### config.mk
export PLATFORM = asap7
export DESIGN_NAME = or8_frame_accum
export DESIGN_NICKNAME = d
export VERILOG_FILES = /design/src/rtl/or8_frame_accum.sv
export SDC_FILE = /design/constraint.sdc
export NUM_CORES = 1
export LEC_CHECK = 0
export BUFFER_PORTS_ARGS = -buffer_cell BUFx2_ASAP7_75t_R
export CAP_MARGIN = 0
export CORE_UTILIZATION = 58
export CORNER = WC
export DETAILED_ROUTE_END_ITERATION = 6
export HOLD_SLACK_MARGIN = 8.0
export PLACE_DENSITY = 0.84
export SLEW_MARGIN = 20
export SYNTH_ARGS = -nofsm -noshare
export SYNTH_HDL_FRONTEND = slang
export SYNTH_SLANG_ARGS = --single-unit
### constraint.sdc
# times in ps, capacitances in fF
create_clock -name clk -period 960 [get_ports clk]
set_clock_uncertainty 15 [all_clocks]
set_input_delay 0 -clock clk [delete_from_list [all_inputs] [get_ports clk]]
set_output_delay 0 -clock clk [all_outputs]
set_load 5 [all_outputs]
### src/rtl/or8_frame_accum.sv
// Frame accumulator: ORs FRAME_LEN bytes into one result held until the sink accepts it.
// Optional saturation early-out is selected with `define OR8_ACC_EARLY_EN.
module or8_frame_accum #(
  parameter int unsigned FRAME_LEN = 4
) (
  input  logic       clk,
  input  logic       rst_n,
  input  logic [7:0] in_data,
  input  logic       in_valid,
  output logic       in_ready,
  output logic [7:0] out_data,
  output logic [7:0] out_count,
  output logic       out_valid,
  input  logic       out_ready,
  output logic       busy
);

  localparam logic [7:0] FrameLen = 8'(FRAME_LEN);

  typedef enum logic [1:0] {StIdle, StAccum, StDone} state_e;

  state_e     state_q, state_d;
  logic [7:0] acc_q, acc_d;
  logic [7:0] cnt_q, cnt_d;
  logic [7:0] or_f;
  logic [7:0] cnt_inc;
  logic       in_xfer;
  logic       last_idle;
  logic       last_accum;

  // OR8 datapath: A = accumulator, B = incoming byte.
  for (genvar i = 0; i < 8; i++) begin : g_or8
    assign or_f[i] = acc_q[i] | in_data[i];
  end

  assign cnt_inc = cnt_q + 8'd1;
  assign in_xfer = in_valid & in_ready;

`ifdef OR8_ACC_EARLY_EN
  // A saturated accumulator cannot change, so the frame closes early.
  assign last_idle  = (FrameLen == 8'd1) || (in_data == 8'hFF);
  assign last_accum = (cnt_inc == FrameLen) || (or_f == 8'hFF);
`else
  assign last_idle  = (FrameLen == 8'd1);
  assign last_accum = (cnt_inc == FrameLen);
`endif

  always_ff @(posedge clk or negedge rst_n) begin
    if (!rst_n) begin
      state_q <= StIdle;
    end else begin
      state_q <= state_d;
    end
  end

  always_comb begin
    state_d = state_q;
    unique case (state_q)
      StIdle: begin
        if (in_xfer) begin
          state_d = last_idle ? StDone : StAccum;
        end
      end
      StAccum: begin
        if (in_xfer && last_accum) begin
          state_d = StDone;
        end
      end
      StDone: begin
        if (out_ready) begin
          state_d = StIdle;
        end
      end
      default: state_d = StIdle;
    endcase
  end

  always_comb begin
    in_ready  = (state_q != StDone);
    out_valid = (state_q == StDone);
    busy      = (state_q == StAccum);
    out_data  = (state_q == StDone) ? acc_q : 8'h00;
    out_count = (state_q == StDone) ? cnt_q : 8'h00;
  end

  always_comb begin
    acc_d = acc_q;
    cnt_d = cnt_q;
    unique case (state_q)
      StIdle: begin
        if (in_xfer) begin
          acc_d = in_data;
          cnt_d = 8'd1;
        end
      end
      StAccum: begin
        if (in_xfer) begin
          acc_d = or_f;
          cnt_d = cnt_inc;
        end
      end
      StDone: begin
        if (out_ready) begin
          acc_d = 8'h00;
          cnt_d = 8'h00;
        end
      end
      default: begin
        acc_d = 8'h00;
        cnt_d = 8'h00;
      end
    endcase
  end

  always_ff @(posedge clk or negedge rst_n) begin
    if (!rst_n) begin
      acc_q <= 8'h00;
      cnt_q <= 8'h00;
    end else begin
      acc_q <= acc_d;
      cnt_q <= cnt_d;
    end
  end

endmodule

Word-level counts from Yosys, hierarchy flattened. Cells that the tools add are included. W data, S select, Z words.

Logic and storage cells: 38. Register bits after elaboration: 18. Bits of input ports: 12.

Bitwise logic cells: 9. Equality and inequality tests: 8. Reductions and logical operators: 4. $add $sub $neg: 1. Muxes and demuxes: 13.

Operators by type and width (number): $mux W8 (7); $pmux W8 S3 (2); $add A8 B1 Y8 const B (1); $eq A8 B3 Y1 const B (1); $or A1 B1 Y1 (8); $mux W2 (3); $ne A2 B1 Y1 const B (3); $pmux W2 S3 (1); $reduce_and A3 Y1 (2); $ne A2 B2 Y1 const B (2); $eq A2 B1 Y1 const B (1); $eq A2 B2 Y1 const B (1); $logic_not A2 Y1 (1); $and A1 B1 Y1 (1); $logic_and A1 B1 Y1 (1).

Logic depth before layout (Yosys ltp). Gate-level depths: netlist of the first run.

Word-level depth: 5. Mapped depth: 6. Mapped depth without buffers: 4.

Worst setup path after synthesis of the first run. Ideal clock, no wire load.

Path kind: flip-flop to flip-flop. Start: register cnt_q[1]. End: register cnt_q[7]. Library setup time: 39.4 ps. Buffers on the path: 1. Arrival time: 332.7 ps. Path slack: 572.9 ps. Cell stages (with the launch flop): 6. Path through: DFFASRHQNx1 > BUFx6f > OR5x1 > OR3x1 > OR3x1 > OAI21x1.

Word-level cells in the longest chain between the ends: 3.

Ends and longest elaborated chain: start: declaration (RTL line 24) `logic [7:0] cnt_q, cnt_d;`; start signal: assignment (RTL line 121) `cnt_q <= cnt_d;`; $add A8 B1 Y8 (RTL line 36) `assign cnt_inc = cnt_q + 8'd1;`; $mux W8 (RTL line 97) `if (in_xfer) begin`; $pmux W8 S3 (RTL line 89) `unique case (state_q)`.

Every way passes these cells. The select of a mux whose other input is x is not followed. A chain may end at the register's enable or synchronous reset.

Final worst setup path of the first run.
Start: register state_q[1]. End: register acc_q[5].

Word-level cells in the longest chain between the ends: 4. Elaborated cells between the ends (all ways): 10.

Ends and longest elaborated chain: start: declaration (RTL line 22) `state_e state_q, state_d;`; start signal: assignment (RTL line 50) `state_q <= StIdle;`; start signal: assignment (RTL line 52) `state_q <= state_d;`; $ne A2 B2 Y1 (RTL line 79) `in_ready = (state_q != StDone);`; $and A1 B1 Y1 (RTL line 37) `assign in_xfer = in_valid & in_ready;`; $ne A2 B2 Y1 (no line) / $ne A2 B1 Y1 (equally long branches); $reduce_and A3 Y1 (no line); end signal: assignment (RTL line 117) `acc_q <= 8'h00;`; end signal: assignment (RTL line 120) `acc_q <= acc_d;`; end: declaration (RTL line 23) `logic [7:0] acc_q, acc_d;`.

Parallel ways exist; a longest one is shown, timed or not.

==> results of run 1 <==
[power by group through the flow]
stage	logic (mW)	clock network, mW	registers [mW]
after detailed placement	0.0265	0	0.0382
after global routing	0.0335	0.0112	0.0385
after global placement	0.0260	0	0.0378
after floorplan	0.0354	0	0.0318
final	0.0325	0.0105	0.0380
after CTS	0.0315	0.0106	0.0376
[cell usage after synthesis, drive strengths merged]
| cell | n |
|---|---|
| TIEHI | 1 |
| AND2 | 3 |
| OR2 | 1 |
| OAI22 | 1 |
| AO221 | 2 |
| OAI21 | 5 |
| AOI21 | 1 |
| OA211 | 2 |
| INV | 18 |
| OR3 | 5 |
| AND5 | 1 |
| OA21 | 5 |
| NOR2 | 6 |
| NAND2 | 3 |
| DFFASRHQN | 18 |
| BUF | 17 |
| AO32 | 8 |
| OR5 | 2 |
| XNOR2 | 1 |
| OR4 | 2 |
| AND3 | 15 |
| AOI221 | 1 |
| AOI211 | 1 |
| AND4 | 2 |
| AO21 | 2 |
[logic make-up (layout without fill, tap and decap cells)]
family | Yosys count | in the layout
AOI/OAI and AO/OA | 28 | 28
xor gates and xnor gates | 1 | 1
buffers and inverters | 35 | 82
DFF | 18 | 18
other | 1 | 18
and+or+nand+nor | 40 | 40
[per-layer routing]
metal,part of all wire,routed length [um]
M2,0.28,101
M3,0.54,194
M4,0.13,46
M5,0.047,17
M6,0,0
M7,0,0
[final cells by class]
type | instances | area, um^2
Tie cell | 18 | 0.787
Tap cell | 38 | 1.11
Fill cell | 116 | 5.29
Timing Repair Buffer | 60 | 4.37
Clock buffer | 4 | 0.394
Multi-Input combinational cell | 69 | 7.28
Inverter | 18 | 0.816
Sequential cell | 18 | 6.82
[worst max path at each step]
stage                                      start              endpoint
after CTS                 state_q[1]$_DFFE_PN0P_  acc_q[4]$_DFFE_PN0P_
after detailed placement  state_q[1]$_DFFE_PN0P_  acc_q[7]$_DFFE_PN0P_
after global placement    state_q[1]$_DFFE_PN0P_  acc_q[4]$_DFFE_PN0P_
after floorplan             cnt_q[1]$_DFFE_PN0P_  cnt_q[7]$_DFFE_PN0P_
after global routing      state_q[1]$_DFFE_PN0P_  acc_q[5]$_DFFE_PN0P_
final                     state_q[1]$_DFFE_PN0P_  acc_q[5]$_DFFE_PN0P_
[per-stage QoR]
stage	hold slack, ps	instances	power [mW]
6_report	13.9	225	0.0810
5_1_grt	12.4	225	0.0832
4_1_cts	13.9	225	0.0797
3_5_place_dp	8.98	191	0.0648
3_3_place_gp	8.37	191	0.0637
2_1_floorplan	-43.2	140	0.0672
[worst max-delay path: stages (launching register included)]
cell,delay (ps)
DFFASRHQNx1_ASAP7_75t_R,171
INVx3_ASAP7_75t_R,76
AND3x1_ASAP7_75t_R,77
OR3x1_ASAP7_75t_R,69
AO32x1_ASAP7_75t_R,57
BUFx2_ASAP7_75t_R,30
[registers in the layout, summed over array words and instances (netlist names)]
register  cells
state_q       2
acc_q         8
cnt_q         8
==> impl_summary.md, run 1 <==
Outcome
The run finished with clean final reports.

Cells and area
In the layout the commonest cells are BUFx2_ASAP7_75t_R, DFFASRHQNx1_ASAP7_75t_R, TIEHIx1_ASAP7_75t_R, INVx1_ASAP7_75t_R, AND3x1_ASAP7_75t_R. The cell area after layout is between 20 and 25 um^2. At the end of the flow, the number of nets in the layout was 200. 0 antenna diodes ended up in the layout. Relative to the synthesized area, the layout overhead comes to 31.8%. Of the cells placed in the final design, the portion with a size suffix greater than 1 is 0.428. Leaving out fill and tap cells, the most frequent cell in the layout is BUFx2_ASAP7_75t_R. The utilization after layout is 0.803.

Logic synthesis
The share of synthesized cell area in and, or, nand and nor gates is 0.228. In this run, distinct cell masters in the synthesized netlist total 32. Ranked by total cell area, the synthesized netlist is headed by DFFASRHQNx1_ASAP7_75t_R, AND3x1_ASAP7_75t_R, BUFx2_ASAP7_75t_R, AO32x1_ASAP7_75t_R, INVx1_ASAP7_75t_R. The share of synthesized area in the top cell type comes to 0.417. The share of synthesized cell area in full adder, half adder and majority cells is 0. The largest family of logic cells by synthesized area is simple AND/OR/NAND/NOR gates. Synthesis produced a netlist whose cell count is between 100 and 150. Counting flops and latches in the post-synthesis netlist gives 18. For this run, the register share of the synthesized area comes to 0.417. The average size of a mapped cell is 0.133 um^2. The netlist area before placement is 16.4 um^2. The complex-gate fraction of the synthesized area was 0.207.

The count of yosys warnings during synthesis is 1. Of the total synthesized cell area, the portion taken by XOR and XNOR cells is 0.00980. The biggest area consumer among synthesized cells is DFFASRHQNx1_ASAP7_75t_R.

Floorplanning
The area inside the core boundary is 26.9 um^2. The die boundary width is between 7 and 8 um. The I/O pin count is 31. The die is ~7.3 um tall. The count of standard-cell rows is 19.

The die covers around 53 um^2. The initial core utilization is 0.609.

Power and ir drop
The switching power summed over all nets is around 30 uW. Across the VDD grid, the largest voltage drop is approximately 2500 uV. The share of total power dissipated in sequential elements is 0.469. Summed over all cells, the static leakage comes to 236 nW. The share of total power dissipated in the clock network is 0.130.

Dividing total power by cell area gives a power density of approximately 3800 mW/mm^2. The part of the power in combinational logic is 0.401. Of the total power, the share spent switching nets is 0.379.

The internal power is roughly 50 uW.

Clock network
The number of buffers on the longest clock path is 2. The number of buffers inserted during clock tree synthesis is 3. The TritonCTS clock tree is done. The clock reaches the later pin of the worst-skew pair after ~66 ps. Counting every sink on the clock net gives 18. After clock tree synthesis, the repair step resized 0 gates.

The CTS H-tree depth is 1. Clock-pin slew was measured on the worst setup and hold paths at ~48 ps. After clock tree synthesis, the flow added hold-fix buffers numbering 30. The setup fix buffers added after clock tree synthesis is 0. Clock tree synthesis selected as its root buffer the cell BUFx2_ASAP7_75t_R.

Worst setup path
In this run the critical register-to-register path is captured at acc_q[5]$_DFFE_PN0P_. The kind of critical path is register to register. The worst reg-to-reg path cell count is 5. For the worst setup path, the data required time is around 1000 ps. In this run the register-to-register setup slack is 440 ps. The critical path endpoint category is a register. The critical-path maximum fanout is 17. The worst register-to-register path begins at state_q[1]$_DFFE_PN0P_. The launching element type of the critical path is a register.

For the worst setup path, the data arrival time is 550 ps.

Flow run
The max-cap check violation count is 0.

Routing
The count of vias placed by the detailed router is between 1000 and 1500. The routed wire length is approximately 360 um. After the first detailed-routing iteration, the DRC count stood at 29. Dividing the detail-routed wire length by the instance count gives 1.60 um. The pre-antenna-repair detailed-routing pass consisted of 4 iterations. The average vias per placed instance is roughly 6.4. For this run, design rule violations remaining after detail routing come to 0. The final antenna-violating net count is 0.

Hold path
The worst hold-check path type is input pin to async pin.

Place
The estimated wirelength of the detail-placed design is 243 um. In this run the cell area measured after placement is between 15 and 20 um^2. Buffers placed on the I/O ports in this run total 30.

The pre-CTS setup slack is 484 ps. At the end of routability-driven placement, the weighted congestion stood at 0.481.

Timing
Setup violations remaining at the end of the flow were counted as 0. Setup slack on the critical path of the routed design comes to ~440 ps. The final number of max-transition violations was 0.

Setup repair after global routing left no endpoint under its margin. Setup total negative slack on the finished layout was measured at 0 ps. The actual slew at the worst max-slew pin is between 150 and 200 ps. The post-layout minimum cycle time is approximately 520 ps.

The worst pin sits at a relative slew slack of 0.389. Static timing analysis puts the maximum clock frequency at 1.92 GHz. The share of the clock period used by the worst path is 0.541. The number of failing hold endpoints at the final stage is 0.

GRT
The first global-routing pass estimated about 580 um of wire. The routing usage on M2 is 0.162. The overall fraction of global-route tracks in use is 0.0859. Entering global routing, the biggest net connects 19 pins. The global-route congestion overflow total is 0. The number of global-route vias before repair is roughly 1300. The M3 track demand over resource in global routing is 0.195. The global routing stage identified its most utilized layer as M3.

In the global route stage, M4 resource usage came out at 0.0325.
Note: power is estimated with default switching activity, not from simulation.
==> inputs of run 2 (changes only) <==
ABC_AREA = 1   (was default)
CORE_UTILIZATION = 54   (was 58)
PLACE_DENSITY = 0.79   (was 0.84)
clock period = 510 ps   (was 960 ps; I/O delays follow)
==> run 2 against run 1 <==
Effect of this change:
- global-route usage down 1.1 points
- critical path depth up 1
- fmax up 6.2%
- largest power group is now combinational cells
- synthesized area up 3.3%
==> impl_summary.md, run 2 <==
Timing
Setup repair after global routing left no endpoint under its margin. The number of failing hold endpoints at the final stage is 0. The number of setup violations in the final report is 0. The worst path in the final design needs a cycle of 489 ps, including I/O delays and setup.

For the pin with the worst max-slew slack, the measured transition is roughly 160 ps. Measured against its own limit, the worst slew margin works out to 0.506. The post-route setup TNS is 0 ps. Based on the critical path, the design can be clocked at up to a little over 2 GHz. The final number of max-transition violations came to 0. In the finished design, the share of the clock period the worst path needs comes to 0.960.

Floorplanning
The area inside the core boundary is 30.0 um^2. The floorplan step set the die width to roughly 7.6 um. The count of standard-cell rows is 20. The initial core utilization is 0.563. The die outline height is between 7 and 8 um.

The I/O pin count is 31. The die outline area is between 50 and 60 um^2.

Routing
In the routed design, unresolved DRC markers number 0. Dividing the detail-routed via count by the number of cells gives around 5.6. The count of vias placed by the detailed router is 1382. The detail route stage leaves a number of antenna-violating nets equal to 0. Summed over all layers, the routed wires come to about 330 um.

After the first detailed-routing iteration, the DRC count stood at 25. The number of detailed-routing iterations run before antenna repair is 2. The average wire length per cell after detail routing is between 1 and 1.5 um.

Worst setup path
The critical path in this run is classified as register to register. For this run, the slowest stage of the critical path takes ~140 ps. Together, buffers and inverters on the worst path number 2. The slowest stage of the critical path is the DFFASRHQNx1_ASAP7_75t_R cell. The worst register-to-register path has a depth of 6. Walking the worst path, the cells encountered are INVx2 > NOR2x1 > AOI21x1 > NAND2x1 > AO32x1 > BUFx2. The critical path endpoint category is a register. In this run the worst path has a maximum fanout of 13. The worst path required time is ~560 ps. The worst flop-to-flop path endpoint is acc_q[6]$_DFFE_PN0P_. The flop-to-flop setup slack is 21 ps. The cell class contributing the biggest share of worst-path delay is compound AO/OA/AOI/OAI gates. The worst register-to-register path begins at state_q[1]$_DFFE_PN0P_. The worst setup path is launched from a register. Data arrives at the worst endpoint at ~540 ps.

Hold path
The tightest min-delay check is of the input pin to async pin type.

Logic synthesis
The sequential-to-total area share from yosys stat is 0.403. Summing every instance area after synthesis gives approximately 17 um^2. The share of synthesized area in the top cell type comes to 0.403. The biggest area consumer among synthesized cells is DFFASRHQNx1_ASAP7_75t_R. The most common cell in the netlist is NOR2x1_ASAP7_75t_R.

The async set-reset flop share out of synthesis is 1.00. Synthesis produced approximately 130 cells. Synthesis instantiated 23 different standard cells from the library. The count of yosys warnings during synthesis is 1.

By area the synthesized netlist is led by DFFASRHQNx1_ASAP7_75t_R, NOR2x1_ASAP7_75t_R, NAND2x1_ASAP7_75t_R, AO32x1_ASAP7_75t_R, INVx1_ASAP7_75t_R. The average size of a mapped cell is between 0.1 and 0.15 um^2. The commonest cells after synthesis are NOR2x1_ASAP7_75t_R, INVx1_ASAP7_75t_R, DFFASRHQNx1_ASAP7_75t_R, NAND2x1_ASAP7_75t_R, BUFx2_ASAP7_75t_R. Synthesis inferred 18 register bits.

The flip-flop cell with the highest count after synthesis is DFFASRHQNx1_ASAP7_75t_R.

Clock network
The buffer cell driving the clock tree root is BUFx2_ASAP7_75t_R. The post-CTS resize count is 0. TritonCTS created 3 clock buffers. In this run the number of H-tree levels came out at 1. The setup fix buffers added after clock tree synthesis is 0. No sink is reached through more buffers than the 2 on the longest clock path. CTS saw 18 sinks.

At the later pin of the worst-skew pair, clock insertion delay measures between 60 and 70 ps. TritonCTS built the clock tree. The clock transition time at the flip-flop clock pins of the worst setup and hold paths is about 53 ps.

Place
The wire-length estimate of the detail-placed layout is between 200 and 250 um. The placement-stage cell area is roughly 20 um^2. At the end of routability-driven placement, the weighted congestion stood at 0.484. The quantity of I/O buffers inserted on ports is 30.

Cells and area
In the final layout, the registers with the most flip-flops are acc_q x8, cnt_q x8, state_q x2. The final layout contains between 200 and 250 nets. The cell area after layout is between 20 and 25 um^2. The sequential standard cell area is between 6 and 7 um^2. The layout cell share with drive strength beyond 1 is 0.385.

The commonest non-fill, non-tap cell in the layout is BUFx2_ASAP7_75t_R. The count of filler cells inserted in the layout is 159. The area of the multi-input gates is 8.03 um^2.

0 antenna diodes ended up in the layout. In the layout the commonest cells are BUFx2_ASAP7_75t_R, NOR2x1_ASAP7_75t_R, INVx1_ASAP7_75t_R, DFFASRHQNx1_ASAP7_75t_R, TIEHIx1_ASAP7_75t_R. The area growth from synthesis to layout is 35.9%.

Power and ir drop
Across the VDD grid, the largest voltage drop is ~4400 uV. The power density over cell area is 6570 mW/mm^2. The static leakage is approximately 240 nW.

GRT
The number of global-route vias before repair is 1316. In the global route stage, overall resource usage came out at 0.0750. The pin count of the biggest net entering global routing is 19.

The global-route congestion overflow total is 0. The global-route wire length before repair is between 500 and 600 um.

Outcome
The run finished with clean final reports.

Flow run
Max-cap violations in this run came to 0.
run 2: cell count changes after synthesis, sizes merged, moves of 4 or more:
cell	before	now
AND3	15	5
INV	18	23
BUF	17	13
NAND2	3	14
OA21	5	0
NOR2	6	26
run 2: how the worst max path moves through the flow:
| stage | startpoint | endpoint | cells after the start |
|---|---|---|---|
| floorplan | state_q[1]$_DFFE_PN0P_ | acc_q[0]$_DFFE_PN0P_ | 7 |
| global placement | state_q[0]$_DFFE_PN0P_ | acc_q[1]$_DFFE_PN0P_ | 5 |
| detailed placement | state_q[1]$_DFFE_PN0P_ | acc_q[6]$_DFFE_PN0P_ | 5 |
| CTS | state_q[1]$_DFFE_PN0P_ | acc_q[4]$_DFFE_PN0P_ | 6 |
| global route | state_q[1]$_DFFE_PN0P_ | acc_q[6]$_DFFE_PN0P_ | 6 |
| finish | state_q[1]$_DFFE_PN0P_ | acc_q[6]$_DFFE_PN0P_ | 6 |
run 2: kinds of logic after synthesis:
group	share of synthesized area
compound gates	0.159
buf+inv	0.119
simple gates	0.297
xor+xnor	0.0190
flops	0.403
other cells	0.00259
run 2: layout make-up:
class                           instances  area share
Clock buffer                            4      0.0171
Inverter                               23      0.0451
Multi-Input combinational cell         77       0.350
Sequential cell                        18       0.297
Tap cell                               40      0.0508
Tie cell                               18      0.0343
Timing Repair Buffer                   65       0.206
run 2: repair_timing:
item / 4_1_cts / 5_1_grt
hold endpoints to repair: 34 / 0
setup endpoints to repair: 0 / 0
hold buffers: 33 / 0
run 2: layer usage:
layer  routed length, um  track usage  part of all wire
M6                     0            0                 0
M7                     0            0                 0
M5                    18       0.0342             0.055
M2                   111        0.154              0.34
M3                   165        0.154              0.50
M4                    33       0.0264              0.10
run 2: report_power, final:
group	total, mW	leakage [nW]	switching, mW	internal (mW)
Clock	0.0205	6.13	0.0106	0.00989
Sequential	0.0616	42.6	0.0142	0.0474
Combinational	0.0688	193	0.0371	0.0315
Total	0.151	242	0.0619	0.0888
run 2: tightest hold or removal path, delay by kind of cell:
| kind | cells | cell delay (ps) |
|---|---|---|
| buf+inv | 5 | 153 |
run 2: metrics by stage:
stage               std cells  hold WS (ps)   util  worst slack, ps  power [mW]
detailed placement        208          9.92  0.672             65.6       0.120
finish                    245          12.2  0.765             20.6       0.151
global route              245          13.0  0.765             3.73       0.157
CTS                       245          10.9  0.765             29.0       0.151
global placement          208          9.39  0.672             77.9       0.119
floorplan                 149         -43.2      -             89.8       0.119
==> inputs of run 3 (changes only) <==
BUFFER_PORTS_ARGS = default   (was -buffer_cell BUFx2_ASAP7_75t_R)
CORE_UTILIZATION = 35   (was 54)
DONT_BUFFER_PORTS = 1   (was default)
PLACE_DENSITY = 0.49   (was 0.79)
TNS_END_PERCENT = 10   (was default)
==> run 3 against run 2 <==
Effect of this change:
- critical path depth shrank 2
- final area is 1.9% lower
- power increased by 1.3%
- sequential power shrank 1%
- flip-flop and latch count is the same
- core utilization decreased by 28 points
- critical endpoint is now out_count[4]
- largest cell class unchanged
- largest power group unchanged
==> impl_summary.md, run 3 (same netlist as run 2, synthesis figures left out) <==
Outcome
The flow ran to the end, and the final reports show no timing, DRC or antenna violations.

Routing
The routed layout has ~1400 vias. After detailed routing, the total wire length is ~350 um. The first detailed-routing pass took 2 iterations. The detailed router put a total of between 100 and 150 um of wire on M2. The wire length on M3 is ~170 um. The count of nets left with antenna violations once routing finished came out at 0. The average vias per placed instance is between 5 and 6.

The violation count after the first detailed-routing iteration is 15. After detailed routing, the average wire length per cell comes to 1.43 um. The detailed-routed wire length on M4 is around 30 um.

The count of unresolved DRC violations after routing is 0.

Place
The wire-length estimate of the detail-placed layout is around 250 um. The quantity of I/O buffers inserted on ports is 0. The placed instances occupy a cell area of ~19 um^2.

The global placer's final weighted congestion is 0.514.

Timing
Static timing analysis puts the maximum clock frequency at around 2.1 GHz. Setup violations remaining at the end of the flow were counted as 0. The worst path in the final design needs a cycle of roughly 470 ps, including I/O delays and setup. The final number of max-transition violations was 0. The number of failing hold endpoints at the final stage is 0. The actual slew at the worst max-slew pin is between 150 and 200 ps. Setup repair after global routing left no endpoint under its margin. The share of the clock period used by the worst path is 0.929. Measured against its own limit, the worst slew margin works out to 0.415.

For the final routed database, the setup TNS stands at 0 ps.

Clock network
Counting along the longest clock path gives a buffer depth of 2. For this design, the sink count on the clock tree is 18. After clock tree synthesis, the setup repair step added 0 buffers.

CTS placed an instance of BUFx2_ASAP7_75t_R at the clock tree root. The TritonCTS clock tree is done. The insertion delay of the later-clocked pin in the worst-skew pair is around 68 ps. The clock transition time at the flip-flop clock pins of the worst setup and hold paths is 52 ps. The CTS H-tree depth is 1. TritonCTS created 3 clock buffers.

The post-CTS resize count is 0.

Flow run
The tool flagged a number of max-cap violations equal to 0.

Cells and area
In the final layout, the share of cells above drive strength 1 is 0.354. The commonest non-fill, non-tap cell in the layout is BUFx2_ASAP7_75t_R. Compared with the post-synthesis result, the final layout area differs by 33.3%. In the layout the commonest cells are BUFx2_ASAP7_75t_R, NOR2x1_ASAP7_75t_R, INVx1_ASAP7_75t_R, DFFASRHQNx1_ASAP7_75t_R, TIEHIx1_ASAP7_75t_R. In the final layout, the registers with the most flip-flops are acc_q x8, cnt_q x8, state_q x2. After filler insertion, the fill cell instance count of the layout stands at 250. The repair_antennas step left the layout with diodes totalling 0. The cell area after layout is about 23 um^2. The net count of the finished layout is ~210.

Power and ir drop
The power density over cell area is just under 7000 mW/mm^2. The worst voltage drop across the vdd grid is 1570 uV. The analysis attributes to cell leakage a power of around 210 nW.

Worst setup path
STA puts the critical path data arrival time at 459 ps. STA classifies the critical path startpoint as a register. The critical path endpoint category is an output port. Of all nets on the critical path, the largest fanout is 17. The worst path required time is about 500 ps. The worst reg-to-reg path cell count is 10. The critical path is of the register to output port type.

Floorplanning
The area inside the core boundary is 46.7 um^2. The die covers roughly 80 um^2. The I/O pin count is 31. The die is 8.95 um wide. The initial core utilization is 0.363. The count of standard-cell rows is 25. The die outline height is between 8 and 9 um.

GRT
Entering global routing, the biggest net connects 19 pins. Global routing finished with a remaining overflow of 0. In the global route stage, overall resource usage came out at 0.0582. The first global-routing pass estimated slightly below 600 um of wire.

The number of global-route vias before repair came to ~1300.

Hold path
The tightest min-delay check is of the input pin to async pin type.
[run 3: cell count changes in the layout (fill, tap and decap cells not counted)]
| cell | before | now |
|---|---|---|
| BUFx2_ASAP7_75t_R | 68 | 58 |
[run 3: repair_timing]
| action | 4_1_cts | 5_1_grt |
|---|---|---|
| hold endpoints to repair | 36 | 0 |
| hold buffers | 50 | 0 |
| setup endpoints to repair | 0 | 0 |
[run 3: path summary, 6_finish.rpt]
| path | from | end | slack [ps] |
|---|---|---|---|
| worst max-delay path | state_q[1]$_DFFE_PN0P_ | out_count[4] | 36 |
| worst min-delay path | rst_n | cnt_q[6]$_DFFE_PN0P_ | 14 |
| worst max register to register | cnt_q[0]$_DFFE_PN0P_ | state_q[1]$_DFFE_PN0P_ | 53 |
| worst min register to register | cnt_q[4]$_DFFE_PN0P_ | cnt_q[4]$_DFFE_PN0P_ | 96 |
| max in group asynchronous | rst_n | acc_q[0]$_DFFE_PN0P_ | 425 |
| min in group clk | in_data[7] | acc_q[7]$_DFFE_PN0P_ | 20 |
[run 3: per-layer routing]
metal | GRT usage | vias up | part of all wire
M1 | - | 521 | -
M5 | 0.0236 | 0 | 0.051
M7 | 0 | - | 0
M2 | 0.119 | 736 | 0.37
M4 | 0.0210 | 21 | 0.086
M3 | 0.120 | 75 | 0.49
M6 | 0 | 0 | 0
[run 3: per-stage QoR]
stage                     power, mW  std cells  setup slack, ps  hold WS, ps   util
after floorplan               0.119        149             89.8        -43.2      -
after global placement        0.118        191             76.0        -42.7  0.397
after detailed placement      0.118        191             81.4        -42.7  0.397
after CTS                     0.153        245             35.1         14.0  0.483
after global routing          0.159        245             14.5         15.4  0.483
final                         0.153        245             36.3         14.4  0.483
[run 3: final cells by class]
cell class                      instances  area, um^2  share of cell area
Clock buffer                            4       0.394              0.0175
Inverter                               23        1.04              0.0459
Multi-Input combinational cell         77        8.03               0.356
Sequential cell                        18        6.82               0.303
Tap cell                               50        1.46              0.0647
Tie cell                               18       0.787              0.0349
Timing Repair Buffer                   55        4.01               0.178
[run 3: report_power, final]
part / switching [mW] / internal, mW
clock: 0.0103 / 0.00988
sequential: 0.0133 / 0.0474
combinational: 0.0387 / 0.0330
total: 0.0624 / 0.0903
[run 3: worst max-delay path, stage by stage, from the launching register on]
cell                     delay, ps
DFFASRHQNx1_ASAP7_75t_R        125
INVx2_ASAP7_75t_R               40
NAND2x2_ASAP7_75t_R             26
BUFx2_ASAP7_75t_R               99
NOR2x1_ASAP7_75t_R              88
